[src/rtl/div_share_arbiter.sv]
// Round-robin sharing of one pipelined 16-bit divider among N requesters.
// A tag pipe shadows the divider so each result is routed back to the requester that issued it.
module div_share_arbiter #(
  parameter int N   = 4,
  parameter int LAT = 17
) (
  input  logic            clk,
  input  logic            rst,
  input  logic [N-1:0]    req_valid,
  output logic [N-1:0]    req_ready,
  input  logic [16*N-1:0] req_dividend,
  input  logic [16*N-1:0] req_divisor,
  output logic [N-1:0]    rsp_valid,
  input  logic [N-1:0]    rsp_ready,
  output logic [15:0]     rsp_quotient,
  output logic [15:0]     rsp_remainder,
  output logic            rsp_dz,
  output logic [15:0]     div_dividend,
  output logic [15:0]     div_divisor,
  output logic            div_stall,
  input  logic [15:0]     div_quotient,
  input  logic [15:0]     div_reminder,
  output logic [4:0]      inflight
);

  typedef struct packed {
    logic       valid;
    logic [2:0] id;
    logic       dz;
  } tag_t;

  tag_t       pipe_q [LAT];
  tag_t       head;
  tag_t       entry0_d;
  logic [2:0] ptr_q, ptr_d;
  logic [2:0] grant;
  logic       found;
  logic       accept;
  logic       head_ready;
  logic       leave;
  logic [4:0] inflight_q, inflight_d;

  assign head = pipe_q[LAT-1];

  always_comb begin
    // NOTE: every always_comb output gets a default first so no path leaves it unassigned (no latch).
    head_ready = 1'b0;
    rsp_valid  = '0;
    for (int k = 0; k < N; k++) begin
      if (head.id == 3'(k)) begin
        head_ready   = rsp_ready[k];
        rsp_valid[k] = head.valid;
      end
    end
  end

  assign div_stall     = head.valid & ~head_ready;
  assign leave         = head.valid & ~div_stall;
  assign rsp_quotient  = div_quotient;
  assign rsp_remainder = div_reminder;
  assign rsp_dz        = head.dz;
  assign inflight      = inflight_q;

  // Round-robin: first requester at or above ptr, else wrap to the lowest valid one.
  always_comb begin
    found = 1'b0;
    grant = '0;
    for (int k = 0; k < N; k++) begin
      if (!found && req_valid[k] && (3'(k) >= ptr_q)) begin
        found = 1'b1;
        grant = 3'(k);
      end
    end
    for (int k = 0; k < N; k++) begin
      if (!found && req_valid[k]) begin
        found = 1'b1;
        grant = 3'(k);
      end
    end

    accept       = found & ~div_stall & ~rst;
    req_ready    = '0;
    div_dividend = '0;
    div_divisor  = '0;
    for (int k = 0; k < N; k++) begin
      if (grant == 3'(k)) begin
        div_dividend = req_dividend[16*k +: 16];
        div_divisor  = req_divisor[16*k +: 16];
        req_ready[k] = accept;
      end
    end

    entry0_d = '0;
    ptr_d    = ptr_q;
    if (accept) begin
      entry0_d = '{valid: 1'b1, id: grant, dz: (div_divisor == 16'd0)};
      ptr_d    = (grant == 3'(N-1)) ? 3'd0 : grant + 3'd1;
    end
    inflight_d = inflight_q + {4'd0, accept} - {4'd0, leave};
  end

  always_ff @(posedge clk or posedge rst) begin
    if (rst) begin
      // NOTE: the tag pipe is a handful of flops, not a RAM, so resetting every entry is cheap and
      // is what guarantees no stale response survives a mid-flight reset.
      for (int i = 0; i < LAT; i++) pipe_q[i] <= '0;
      ptr_q      <= '0;
      inflight_q <= '0;
    end else begin
      // NOTE: sequential state uses non-blocking assignments so the shift reads pre-edge values.
      ptr_q      <= ptr_d;
      inflight_q <= inflight_d;
      if (!div_stall) begin
        pipe_q[0] <= entry0_d;
        for (int i = 1; i < LAT; i++) pipe_q[i] <= pipe_q[i-1];
      end
    end
  end

endmodule

[config.mk]
export PLATFORM = asap7
export DESIGN_NAME = div_share_arbiter
export DESIGN_NICKNAME = d
export VERILOG_FILES = /design/src/rtl/div_share_arbiter.sv
export SDC_FILE = /design/constraint.sdc
export NUM_CORES = 1
export LEC_CHECK = 0
export ABC_AREA = 1
export BUFFER_PORTS_ARGS = -buffer_cell BUFx4_ASAP7_75t_R
export CORE_MARGIN = 1.5
export CORE_UTILIZATION = 53
export CORNER = TC
export DETAILED_ROUTE_END_ITERATION = 10
export HOLD_SLACK_MARGIN = 8.0
export PLACE_DENSITY = 0.95
export SYNTH_ARGS = -nofsm -noshare
export SYNTH_HDL_FRONTEND = slang
export SYNTH_SLANG_ARGS = --single-unit
[constraint.sdc]
# times in ps, capacitances in fF
create_clock -name clk -period 790 [get_ports clk]
set_input_delay 39.5 -clock clk [delete_from_list [all_inputs] [get_ports clk]]
set_output_delay 39.5 -clock clk [all_outputs]
set_load 2 [all_outputs]
==> flow_summary_export.csv, run 1 <==
group,metric,value,unit
detailed_routing,drt_pre_antenna_iters,4,
critical_path,r2r_start,"head[2]$_DFFE_PP0N_",
cts,max-clock-path-buffers,2,
critical_path,cp-startpoint,"head[2]$_DFFE_PP0N_",
die,floorplan.die_area,211,um^2
detailed_routing,route.detailed.wl_per_inst,2.15,um
critical_path,end_kind,"output pin",
yosys,post-synth-top-area-fraction,40.5,%
die,initial_utilization,54.1,%
power_and_ir_drop,power-per-cell-area,6870,mW/mm^2
power_and_ir_drop,netSwitchingFraction,44.5,%
hold_path,min-delay-path-class,"input pin to asynchronous set/reset pin",
critical_path,worst_r2r_path_depth,13,
die,floorplan.die.width,14.5,um
critical_path,setup.reg_to_reg.worst_slack,182,ps
sta,slew_viol_final,0,
sta,hold_slack,20.6,ps
final_layout,final_nets,905,
detailed_routing,postRouteAntennaNets,0,
final_layout,final_antenna_diode_count,0,
detailed_routing,totalWireLength,1770,um
global_route,grt_most_used_layer,"M3",
die,floorplan.die.height,14.5,um
cts,htreeDepth,3,
die,coreArea,130,um^2
critical_path,worstPathRequired,751,ps
critical_path,criticalPathCategory,"register to output pin",
final_layout,num-fill-cells,598,
cts,cts-root-buf,"BUFx4",
yosys,synth_top_cells_by_area,"DFFASRHQNx1 (40%), OAI21x1 (9.8%), AO21x1 (9.2%)",
yosys,synth_seq_cells,75,
cts,ctsResizeCount,0,
sta,tightest_slew,251,ps
final_layout,layout-drive-gt1-share,31.7,%
critical_path,destination_of_the_critical_timing_path,"req_ready[3]",
critical_path,critical_path.reg2reg.endpoint,"inflight[4]$_DFF_PP0_",
yosys,netlist_instances,521,
yosys,synth_sequential_area_ratio,40.5,%
run_status,run_status,"completed",
critical_path,crit_path_max_fanout,52,
global_route,groute.layer.m4.usage,9.95,%
global_route,first_global_vias,5523,
cts,clk_pin_slew,25,ps
final_layout,layout_common_cells,"BUFx4 (193), DFFASRHQNx1 (75), TIEHIx1 (75)",
cts,tritoncts_clock_tree,"built",
cts,numClockSinks,75,
sta,period_minus_slack,667,ps
sta,timing.max_slew.rel_slack,21.7,%
power_and_ir_drop,combinationalPowerShare,60.0,%
yosys,synth_cell_types,33,
sta,setup-violations-final,0,
detailed_routing,post-route-drc-count,0,
die,io_pins,249,
detailed_routing,vias_per_cell,6.74,
detailed_routing,dr_total_vias,5543,
power_and_ir_drop,netSwitchingPower,0.000283,W
sta,grt_setup_unrepaired,"false",
power_and_ir_drop,p_int,0.000352,W
yosys,mappedNetlistArea,70.2,um^2
power_and_ir_drop,power.leakage,66.3,nW
final_layout,commonest_non_fill_non_tap_cell_in_the_layout,"BUFx4",
power_and_ir_drop,vdd_drop_max,0.00203,V
yosys,synthesis.yosys.warnings,1,
final_layout,finalInstanceArea,92.4,um^2
critical_path,arr_time_crit_path,627,ps
die,std_cell_rows,42,
power_and_ir_drop,clk_network_pwr_share,12.2,%
final_layout,area_delta_synth_final,31.6,%
sta,finalHoldViolations,0,
cts,clock_latency,63,ps
cts,cts_inserted_buffers,9,
global_route,grt_overflow_total,0,
detailed_routing,dr.first_iter.drc_count,113,
final_layout,multi_input_comb_area,34.2,um^2
sta,fin_crit_sh,84.4,%
global_route,grt_max_degree,54,
place,port-buffer-count,184,
global_route,groute.layer.m2.usage,17.3,%
place,total_cell_area_at_the_placement_stage,90.5,um^2
yosys,most_common_flop_cell_mapped_by_yosys,"DFFASRHQNx1",
final_layout,area.sequential,28.4,um^2
yosys,post_synth.cell_area_avg,0.135,um^2
power_and_ir_drop,p_seq_share,27.8,%
global_route,grt_first_pass_wirelength,2780,um
sta,totalNegativeSetupSlack,0,ps
place,dp.final_hpwl,1450,um
yosys,share_of_flip_flops_with_an_asynchronous_set_or_reset,100,%
run,max_cap_violations,0,
yosys,yosys.area.top_type,"DFFASRHQNx1",
sta,worst_clock_skew,4.48,ps
place,gp_congestion,0.608,
global_route,groute.layer.m3.usage,19.3,%
global_route,grt.total_usage,10.2,%
sta,clock.fmax,1500,MHz
critical_path,setup.worst_path.start_class,"register",
[power groups by stage]
| stage | clock network (W) | logic [W] | registers [W] |
|---|---|---|---|
| 2_1_floorplan | 0 | 0.000293 | 0.000175 |
| 3_3_place_gp | 0 | 0.000374 | 0.000178 |
| 3_5_place_dp | 0 | 0.000381 | 0.000180 |
| 4_1_cts | 0.0000777 | 0.000383 | 0.000177 |
| 5_1_grt | 0.0000810 | 0.000399 | 0.000179 |
| 6_report | 0.0000774 | 0.000381 | 0.000177 |
[worst max-delay path: stages (launching register included)]
cell and delay, ps:
DFFASRHQNx1 76, INVx1 31, AND3x1 33, NOR2x1 11
AND3x1 17, BUFx3 43, NAND2x1 122, BUFx3 102
AND3x1 50, BUFx4 27
[synthesized netlist by cell type, types with 2 or more instances]
| library cell | count |
|---|---|
| NAND2x2 | 5 |
| NAND2x1 | 31 |
| OA21x2 | 2 |
| NAND3x1 | 14 |
| INVx1 | 61 |
| AO22x1 | 16 |
| OAI21x1 | 59 |
| AND2x2 | 11 |
| AOI21x1 | 5 |
| NOR2x1 | 42 |
| AO221x1 | 17 |
| DFFASRHQNx1 | 75 |
| BUFx6f | 2 |
| OR3x1 | 3 |
| BUFx2 | 57 |
| AND3x1 | 19 |
| AOI22x1 | 4 |
| AO21x1 | 74 |
| BUFx3 | 2 |
| OAI22x1 | 6 |
| XOR2x2 | 4 |
[stage by stage]
step	std cells	total power (W)	utilization, %	setup slack [ps]
final	823	0.000635	71.2	123
after CTS	823	0.000637	71.2	154
after detailed placement	806	0.000560	69.7	211
after global routing	823	0.000659	71.2	118
after global placement	805	0.000553	69.6	224
after floorplan	595	0.000468	-	234
[worst min path at each step]
stage,to,cells past startpoint,start
2_1_floorplan,pipe_q[51]$_DFFE_PP0N_,1,pipe_q[51]$_DFFE_PP0N_
3_3_place_gp,pipe_q[40]$_DFFE_PP0N_,1,pipe_q[40]$_DFFE_PP0N_
3_5_place_dp,pipe_q[27]$_DFFE_PP0N_,1,pipe_q[27]$_DFFE_PP0N_
4_1_cts,head[2]$_DFFE_PP0N_,3,rst
5_1_grt,head[1]$_DFFE_PP0N_,3,rst
6_report,head[1]$_DFFE_PP0N_,3,rst
[area by class of cell]
type                            instances  share of cell area [%]
Clock buffer                           12                    1.59
Inverter                               63                    3.05
Sequential cell                        75                    30.8
Tie cell                               75                    3.55
Clock inverter                          4                   0.410
Timing Repair Buffer                  190                    20.9
Multi-Input combinational cell        320                    37.0
Tap cell                               84                    2.65
[routing by layer]
layer | vias up | routed length (um)
M1 | 2076 | -
M2 | 2874 | 492
M3 | 441 | 799
M4 | 132 | 360
M5 | 18 | 110
M6 | 2 | 4
M7 | - | 2
[state kept, by name, indices dropped and copies added (netlist names)]
signal    flops
ptr_q         2
head          3
pipe_q       64
rsp_dz        1
inflight      5
[cell families after synthesis]
group / Yosys count / synth area share [%]
AO/OA/AOI/OAI: 185 / 29.1
AND/OR/NAND/NOR: 129 / 18.1
buffers and inverters: 125 / 10.7
flip-flops: 75 / 40.5
XOR/XNOR: 5 / 1.14
adder cells (fa/ha/maj): 1 / 0.291
other: 1 / 0.0623
[what timing repair did]
| action | 4_1_cts | 5_1_grt |
|---|---|---|
| hold buffers | 1 | 0 |
| setup buffers | 0 | 0 |
| endpoints found under the hold margin | 22 | 0 |
No activity file was read; power rests on OpenSTA's default activity.
==> run 2, diff against run 1 <==
--- a/config.mk
+++ b/config.mk
@@ -8,11 +8,11 @@
 export ABC_AREA = 1
 export BUFFER_PORTS_ARGS = -buffer_cell BUFx4_ASAP7_75t_R
 export CORE_MARGIN = 1.5
-export CORE_UTILIZATION = 53
+export CORE_UTILIZATION = 45
 export CORNER = TC
 export DETAILED_ROUTE_END_ITERATION = 10
 export HOLD_SLACK_MARGIN = 8.0
-export PLACE_DENSITY = 0.95
+export PLACE_DENSITY = 0.88
 export SYNTH_ARGS = -nofsm -noshare
 export SYNTH_HDL_FRONTEND = slang
 export SYNTH_SLANG_ARGS = --single-unit
==> constraint.sdc (replaced) <==
# times in ps, capacitances in fF
create_clock -name clk -period 584 [get_ports clk]
set_input_delay 29.2 -clock clk [delete_from_list [all_inputs] [get_ports clk]]
set_output_delay 29.2 -clock clk [all_outputs]
set_load 2 [all_outputs]
==> flow_summary_export.csv, run 2 (synthesized netlist as in run 1, its figures left out) <==
group,metric,value,unit
global_route,groute.layer.m2.usage,14.8,%
detailed_routing,route.detailed.wl_per_inst,2.15,um
sta,totalNegativeSetupSlack,0,ps
critical_path,end_kind,"output pin",
sta,grt_setup_unrepaired,"false",
cts,cts-root-buf,"BUFx4",
place,gp_congestion,0.607,
sta,fin_crit_sh,88.6,%
cts,numClockSinks,75,
cts,cts_inserted_buffers,9,
sta,period_minus_slack,517,ps
final_layout,final_cell_count_no_fill,829,
cts,clk_pin_slew,24,ps
final_layout,post-route-util,60.9,%
place,numPlacedInstances,812,
global_route,grt_max_degree,72,
critical_path,criticalPathCategory,"register to output pin",
critical_path,arr_time_crit_path,488,ps
power_and_ir_drop,power-per-cell-area,9190,mW/mm^2
detailed_routing,dr_total_vias,5516,
detailed_routing,totalWireLength,1790,um
cts,htreeDepth,3,
place,port-buffer-count,184,
critical_path,worstPathRequired,555,ps
final_layout,layout-drive-gt1-share,31.7,%
power_and_ir_drop,design_power_total,0.000848,W
sta,tightest_slew,245,ps
cts,tritoncts_clock_tree,"built",
cts,clock_latency,63,ps
power_and_ir_drop,power.leakage,65.9,nW
global_route,grt_most_used_layer,"M3",
critical_path,setup.reg_to_reg.worst_slack,114,ps
global_route,grt_overflow_total,0,
final_layout,commonest_non_fill_non_tap_cell_in_the_layout,"BUFx4",
final_layout,final_antenna_diode_count,0,
global_route,groute.layer.m3.usage,17.5,%
detailed_routing,vias_per_cell,6.65,
cts,ctsResizeCount,0,
final_layout,layout_common_cells,"BUFx4 (193), DFFASRHQNx1 (75), TIEHIx1 (75)",
sta,worst_clock_skew,3.94,ps
die,coreArea,152,um^2
sta,slew_viol_final,0,
global_route,grt_first_pass_wirelength,2810,um
place,dp.final_hpwl,1470,um
critical_path,crit_path_max_fanout,71,
die,std_cell_rows,45,
global_route,first_global_vias,5525,
run_status,run_status,"completed",
detailed_routing,postRouteAntennaNets,0,
sta,setup-violations-final,0,
global_route,groute.layer.m4.usage,8.75,%
global_route,grt.total_usage,8.92,%
detailed_routing,drt_pre_antenna_iters,4,
cts,hold_buffers,1,
final_layout,area_delta_synth_final,31.4,%
final_layout,num-fill-cells,735,
die,initial_utilization,46.3,%
cts,cts_post_setup_buffers_inserted,0,
final_layout,final_nets,905,
sta,timing.max_slew.rel_slack,23.5,%
hold_path,min-delay-path-class,"input pin to asynchronous set/reset pin",
detailed_routing,dr.first_iter.drc_count,158,
die,floorplan.die.height,15.5,um
die,floorplan.die_area,240,um^2
final_layout,registers.top_by_ff_count,"pipe_q",
sta,clock.fmax,1930,MHz
power_and_ir_drop,vdd_drop_max,0.00296,V
critical_path,setup.worst_path.start_class,"register",
die,floorplan.die.width,15.5,um
run,max_cap_violations,0,
die,io_pins,249,
detailed_routing,post-route-drc-count,0,
final_layout,largest_reg_flops,64,
sta,finalHoldViolations,0,
cts,max-clock-path-buffers,2,
-- run 2: path summary, 6_finish.rpt --
kind / endpoint / depth (start not counted) / from
max: div_stall / 8 / head[2]$_DFFE_PP0N_
min: pipe_q[31]$_DFFE_PP0N_ / 3 / rst
max reg2reg: inflight[4]$_DFF_PP0_ / 12 / head[2]$_DFFE_PP0N_
min reg2reg: pipe_q[29]$_DFFE_PP0N_ / 1 / pipe_q[29]$_DFFE_PP0N_
max in group asynchronous: pipe_q[22]$_DFFE_PP0N_ / 4 / rst
min in group clk: pipe_q[80]$_DFFE_PP0N_ / 6 / req_divisor[41]
-- run 2: area by class of cell --
type | instances | area [um^2] | share of cell area [%]
inverter | 63 | 2.81 | 3.05
sequential | 75 | 28.4 | 30.8
multi-input combinational | 320 | 34.2 | 37.1
clock inverter | 6 | 0.467 | 0.505
clock buffer | 10 | 1.12 | 1.22
tie | 75 | 3.28 | 3.55
tap | 90 | 2.62 | 2.84
timing repair buffer | 190 | 19.3 | 21.0
-- run 2: routing by layer --
layer  wire length [um]  up-vias
M5                   89        8
M6                    0        0
M2                  517     2926
M3                  823      395
M1                    -     2076
M7                    0        -
M4                  355      111
-- run 2: per-stage QoR --
step	area [um^2]	setup WS (ps)	hold WS, ps
CTS	92.3	68.9	15.8
global route	92.3	44.2	15.0
detailed placement	90.6	124	56.7
global placement	90.6	137	56.0
finish	92.3	66.5	15.1
floorplan	73.5	37.9	54.7
-- run 2: critical path, cell delays in order, from the launching register on --
cell	delay, ps
DFFASRHQNx1	76
INVx1	31
AND3x1	32
NOR2x1	11
AND3x1	20
NAND2x1	20
BUFx6f	62
INVx1	99
BUFx4	63
-- run 2: power breakdown --
group / switching [W] / total [W] / internal (W)
Combinational: 0.000285 / 0.000514 / 0.000228
Clock: 0.0000554 / 0.0000946 / 0.0000392
Sequential: 0.0000420 / 0.000239 / 0.000197
Total: 0.000383 / 0.000848 / 0.000465
==> run 3, diff against run 2 <==
--- a/config.mk
+++ b/config.mk
@@ -8,11 +8,11 @@
 export ABC_AREA = 1
 export BUFFER_PORTS_ARGS = -buffer_cell BUFx4_ASAP7_75t_R
 export CORE_MARGIN = 1.5
-export CORE_UTILIZATION = 45
+export CORE_UTILIZATION = 53
 export CORNER = TC
 export DETAILED_ROUTE_END_ITERATION = 10
 export HOLD_SLACK_MARGIN = 8.0
-export PLACE_DENSITY = 0.88
+export PLACE_DENSITY = 0.95
 export SYNTH_ARGS = -nofsm -noshare
 export SYNTH_HDL_FRONTEND = slang
 export SYNTH_SLANG_ARGS = --single-unit
==> constraint.sdc (replaced) <==
# times in ps, capacitances in fF
create_clock -name clk -period 670 [get_ports clk]
set_input_delay 33.5 -clock clk [delete_from_list [all_inputs] [get_ports clk]]
set_output_delay 33.5 -clock clk [all_outputs]
set_load 2 [all_outputs]
==> flow_summary_export.csv, run 3 (synthesized netlist as in run 1, its figures left out) <==
group,metric,value,unit
die,floorplan.die.height,14.5,um
critical_path,setup.worst_path.start_class,"register",
place,dp.final_hpwl,1470,um
critical_path,critical_path.max_stage_delay,100,ps
detailed_routing,postRouteAntennaNets,0,
final_layout,multi_input_comb_area,34.2,um^2
critical_path,worstPathRequired,637,ps
sta,totalNegativeSetupSlack,0,ps
sta,timing.max_slew.rel_slack,20.6,%
cts,max-clock-path-buffers,2,
final_layout,largest_reg_flops,64,
critical_path,crit_path_cell_trace,"INVx1 > AND3x1 > NOR2x1 > AND3x1 > NAND2x1 > BUFx6f > INVx1 > BUFx4",
power_and_ir_drop,p_seq_share,27.8,%
die,coreArea,130,um^2
global_route,grt_overflow_total,0,
detailed_routing,drt_pre_antenna_iters,4,
place,port-buffer-count,184,
sta,period_minus_slack,529,ps
cts,clock_latency,62,ps
final_layout,final_cell_count_no_fill,823,
sta,finalHoldViolations,0,
sta,worst_clock_skew,3.59,ps
power_and_ir_drop,p_int,0.000419,W
critical_path,timing.critical_path.buf_inv,4,
detailed_routing,dr.first_iter.drc_count,151,
detailed_routing,post-route-drc-count,0,
detailed_routing,route.detailed.wl_per_inst,2.19,um
sta,fin_crit_sh,79.0,%
global_route,grt_max_degree,72,
die,std_cell_rows,42,
cts,cts_post_setup_buffers_inserted,0,
die,io_pins,249,
detailed_routing,vias_per_cell,6.88,
global_route,first_global_vias,5470,
final_layout,registers.top_by_ff_count,"pipe_q",
final_layout,num-fill-cells,542,
run_status,run_status,"completed",
cts,cts_inserted_buffers,9,
critical_path,timing.critical_path.slowest_stage_cell,"INVx1",
cts,cts-root-buf,"BUFx4",
final_layout,area.sequential,28.4,um^2
critical_path,arr_time_crit_path,496,ps
sta,clock.fmax,1890,MHz
sta,post-route-worst-setup-slack,141,ps
critical_path,crit_path_max_fanout,71,
die,floorplan.die.width,14.5,um
place,gp_congestion,0.665,
place,numPlacedInstances,806,
power_and_ir_drop,combinationalPowerShare,60.1,%
detailed_routing,totalWireLength,1800,um
power_and_ir_drop,power-per-cell-area,8110,mW/mm^2
sta,hold_slack,19.6,ps
power_and_ir_drop,netSwitchingPower,0.000331,W
sta,slew_viol_final,0,
final_layout,layout_common_cells,"BUFx4 (193), DFFASRHQNx1 (75), TIEHIx1 (75)",
cts,ctsResizeCount,0,
cts,numClockSinks,75,
cts,clk_pin_slew,22,ps
critical_path,critPathTopFamily,"buffers and inverters",
final_layout,area_delta_synth_final,31.7,%
global_route,grt.total_usage,10.4,%
run,max_cap_violations,0,
cts,tritoncts_clock_tree,"built",
final_layout,post-route-util,71.2,%
final_layout,final_nets,905,
power_and_ir_drop,clk_network_pwr_share,12.1,%
cts,hold_buffers,1,
sta,setup-violations-final,0,
power_and_ir_drop,netSwitchingFraction,44.2,%
hold_path,min-delay-path-class,"input pin to asynchronous set/reset pin",
place,place_ws,205,ps
final_layout,final_antenna_diode_count,0,
power_and_ir_drop,power.leakage,66.5,nW
die,floorplan.die_area,211,um^2
sta,tightest_slew,254,ps
die,initial_utilization,54.1,%
cts,htreeDepth,3,
critical_path,end_kind,"output pin",
final_layout,layout-drive-gt1-share,31.7,%
final_layout,commonest_non_fill_non_tap_cell_in_the_layout,"BUFx4",
critical_path,criticalPathCategory,"register to output pin",
power_and_ir_drop,vdd_drop_max,0.00270,V
detailed_routing,dr_total_vias,5663,
sta,grt_setup_unrepaired,"false",
global_route,grt_first_pass_wirelength,2820,um
[run 3: layout make-up]
class	count	area share [%]
sequential	75	30.7
tie	75	3.55
multi-input combinational	320	37.0
inverter	63	3.04
tap	84	2.65
clock buffer	14	1.78
timing repair buffer	190	21.0
clock inverter	2	0.205
[run 3: final timing paths]
check	from	to	slack (ps)	cells after the start
max	head[2]$_DFFE_PP0N_	div_stall	141	8
min	rst	head[2]$_DFFE_PP0N_	20	3
min in group clk	req_divisor[25]	pipe_q[80]$_DFFE_PP0N_	32	6
max in group asynchronous	rst	pipe_q[34]$_DFFE_PP0N_	524	4
max reg2reg	head[2]$_DFFE_PP0N_	inflight[4]$_DFF_PP0_	201	12
min reg2reg	pipe_q[25]$_DFFE_PP0N_	pipe_q[25]$_DFFE_PP0N_	55	1
[run 3: power by group through the flow]
stage                     logic (W)  registers (W)  clock network (W)
after detailed placement   0.000451       0.000212                  0
after global placement     0.000442       0.000210                  0
after CTS                  0.000453       0.000208          0.0000918
final                      0.000451       0.000208          0.0000911
after global routing       0.000472       0.000211          0.0000959
after floorplan            0.000345       0.000207                  0
[run 3: metal layers]
metal / vias up / GRT usage [%] / routed length, um
M1: 2076 / - / -
M2: 2911 / 17.9 / 492
M3: 516 / 20.2 / 828
M4: 138 / 9.28 / 358
M5: 20 / 3.74 / 111
M6: 2 / 0.357 / 5
M7: - / 0.136 / 2
[run 3: through the flow]
step / total power, W / cell area (um^2)
floorplan: 0.000552 / 73.5
global placement: 0.000651 / 90.4
detailed placement: 0.000663 / 90.6
CTS: 0.000753 / 92.5
global route: 0.000779 / 92.5
finish: 0.000750 / 92.5
[run 3: tightest hold or removal path, cell delays in order]
cell and delay (ps):
BUFx2 15, BUFx4 24, INVx2 48
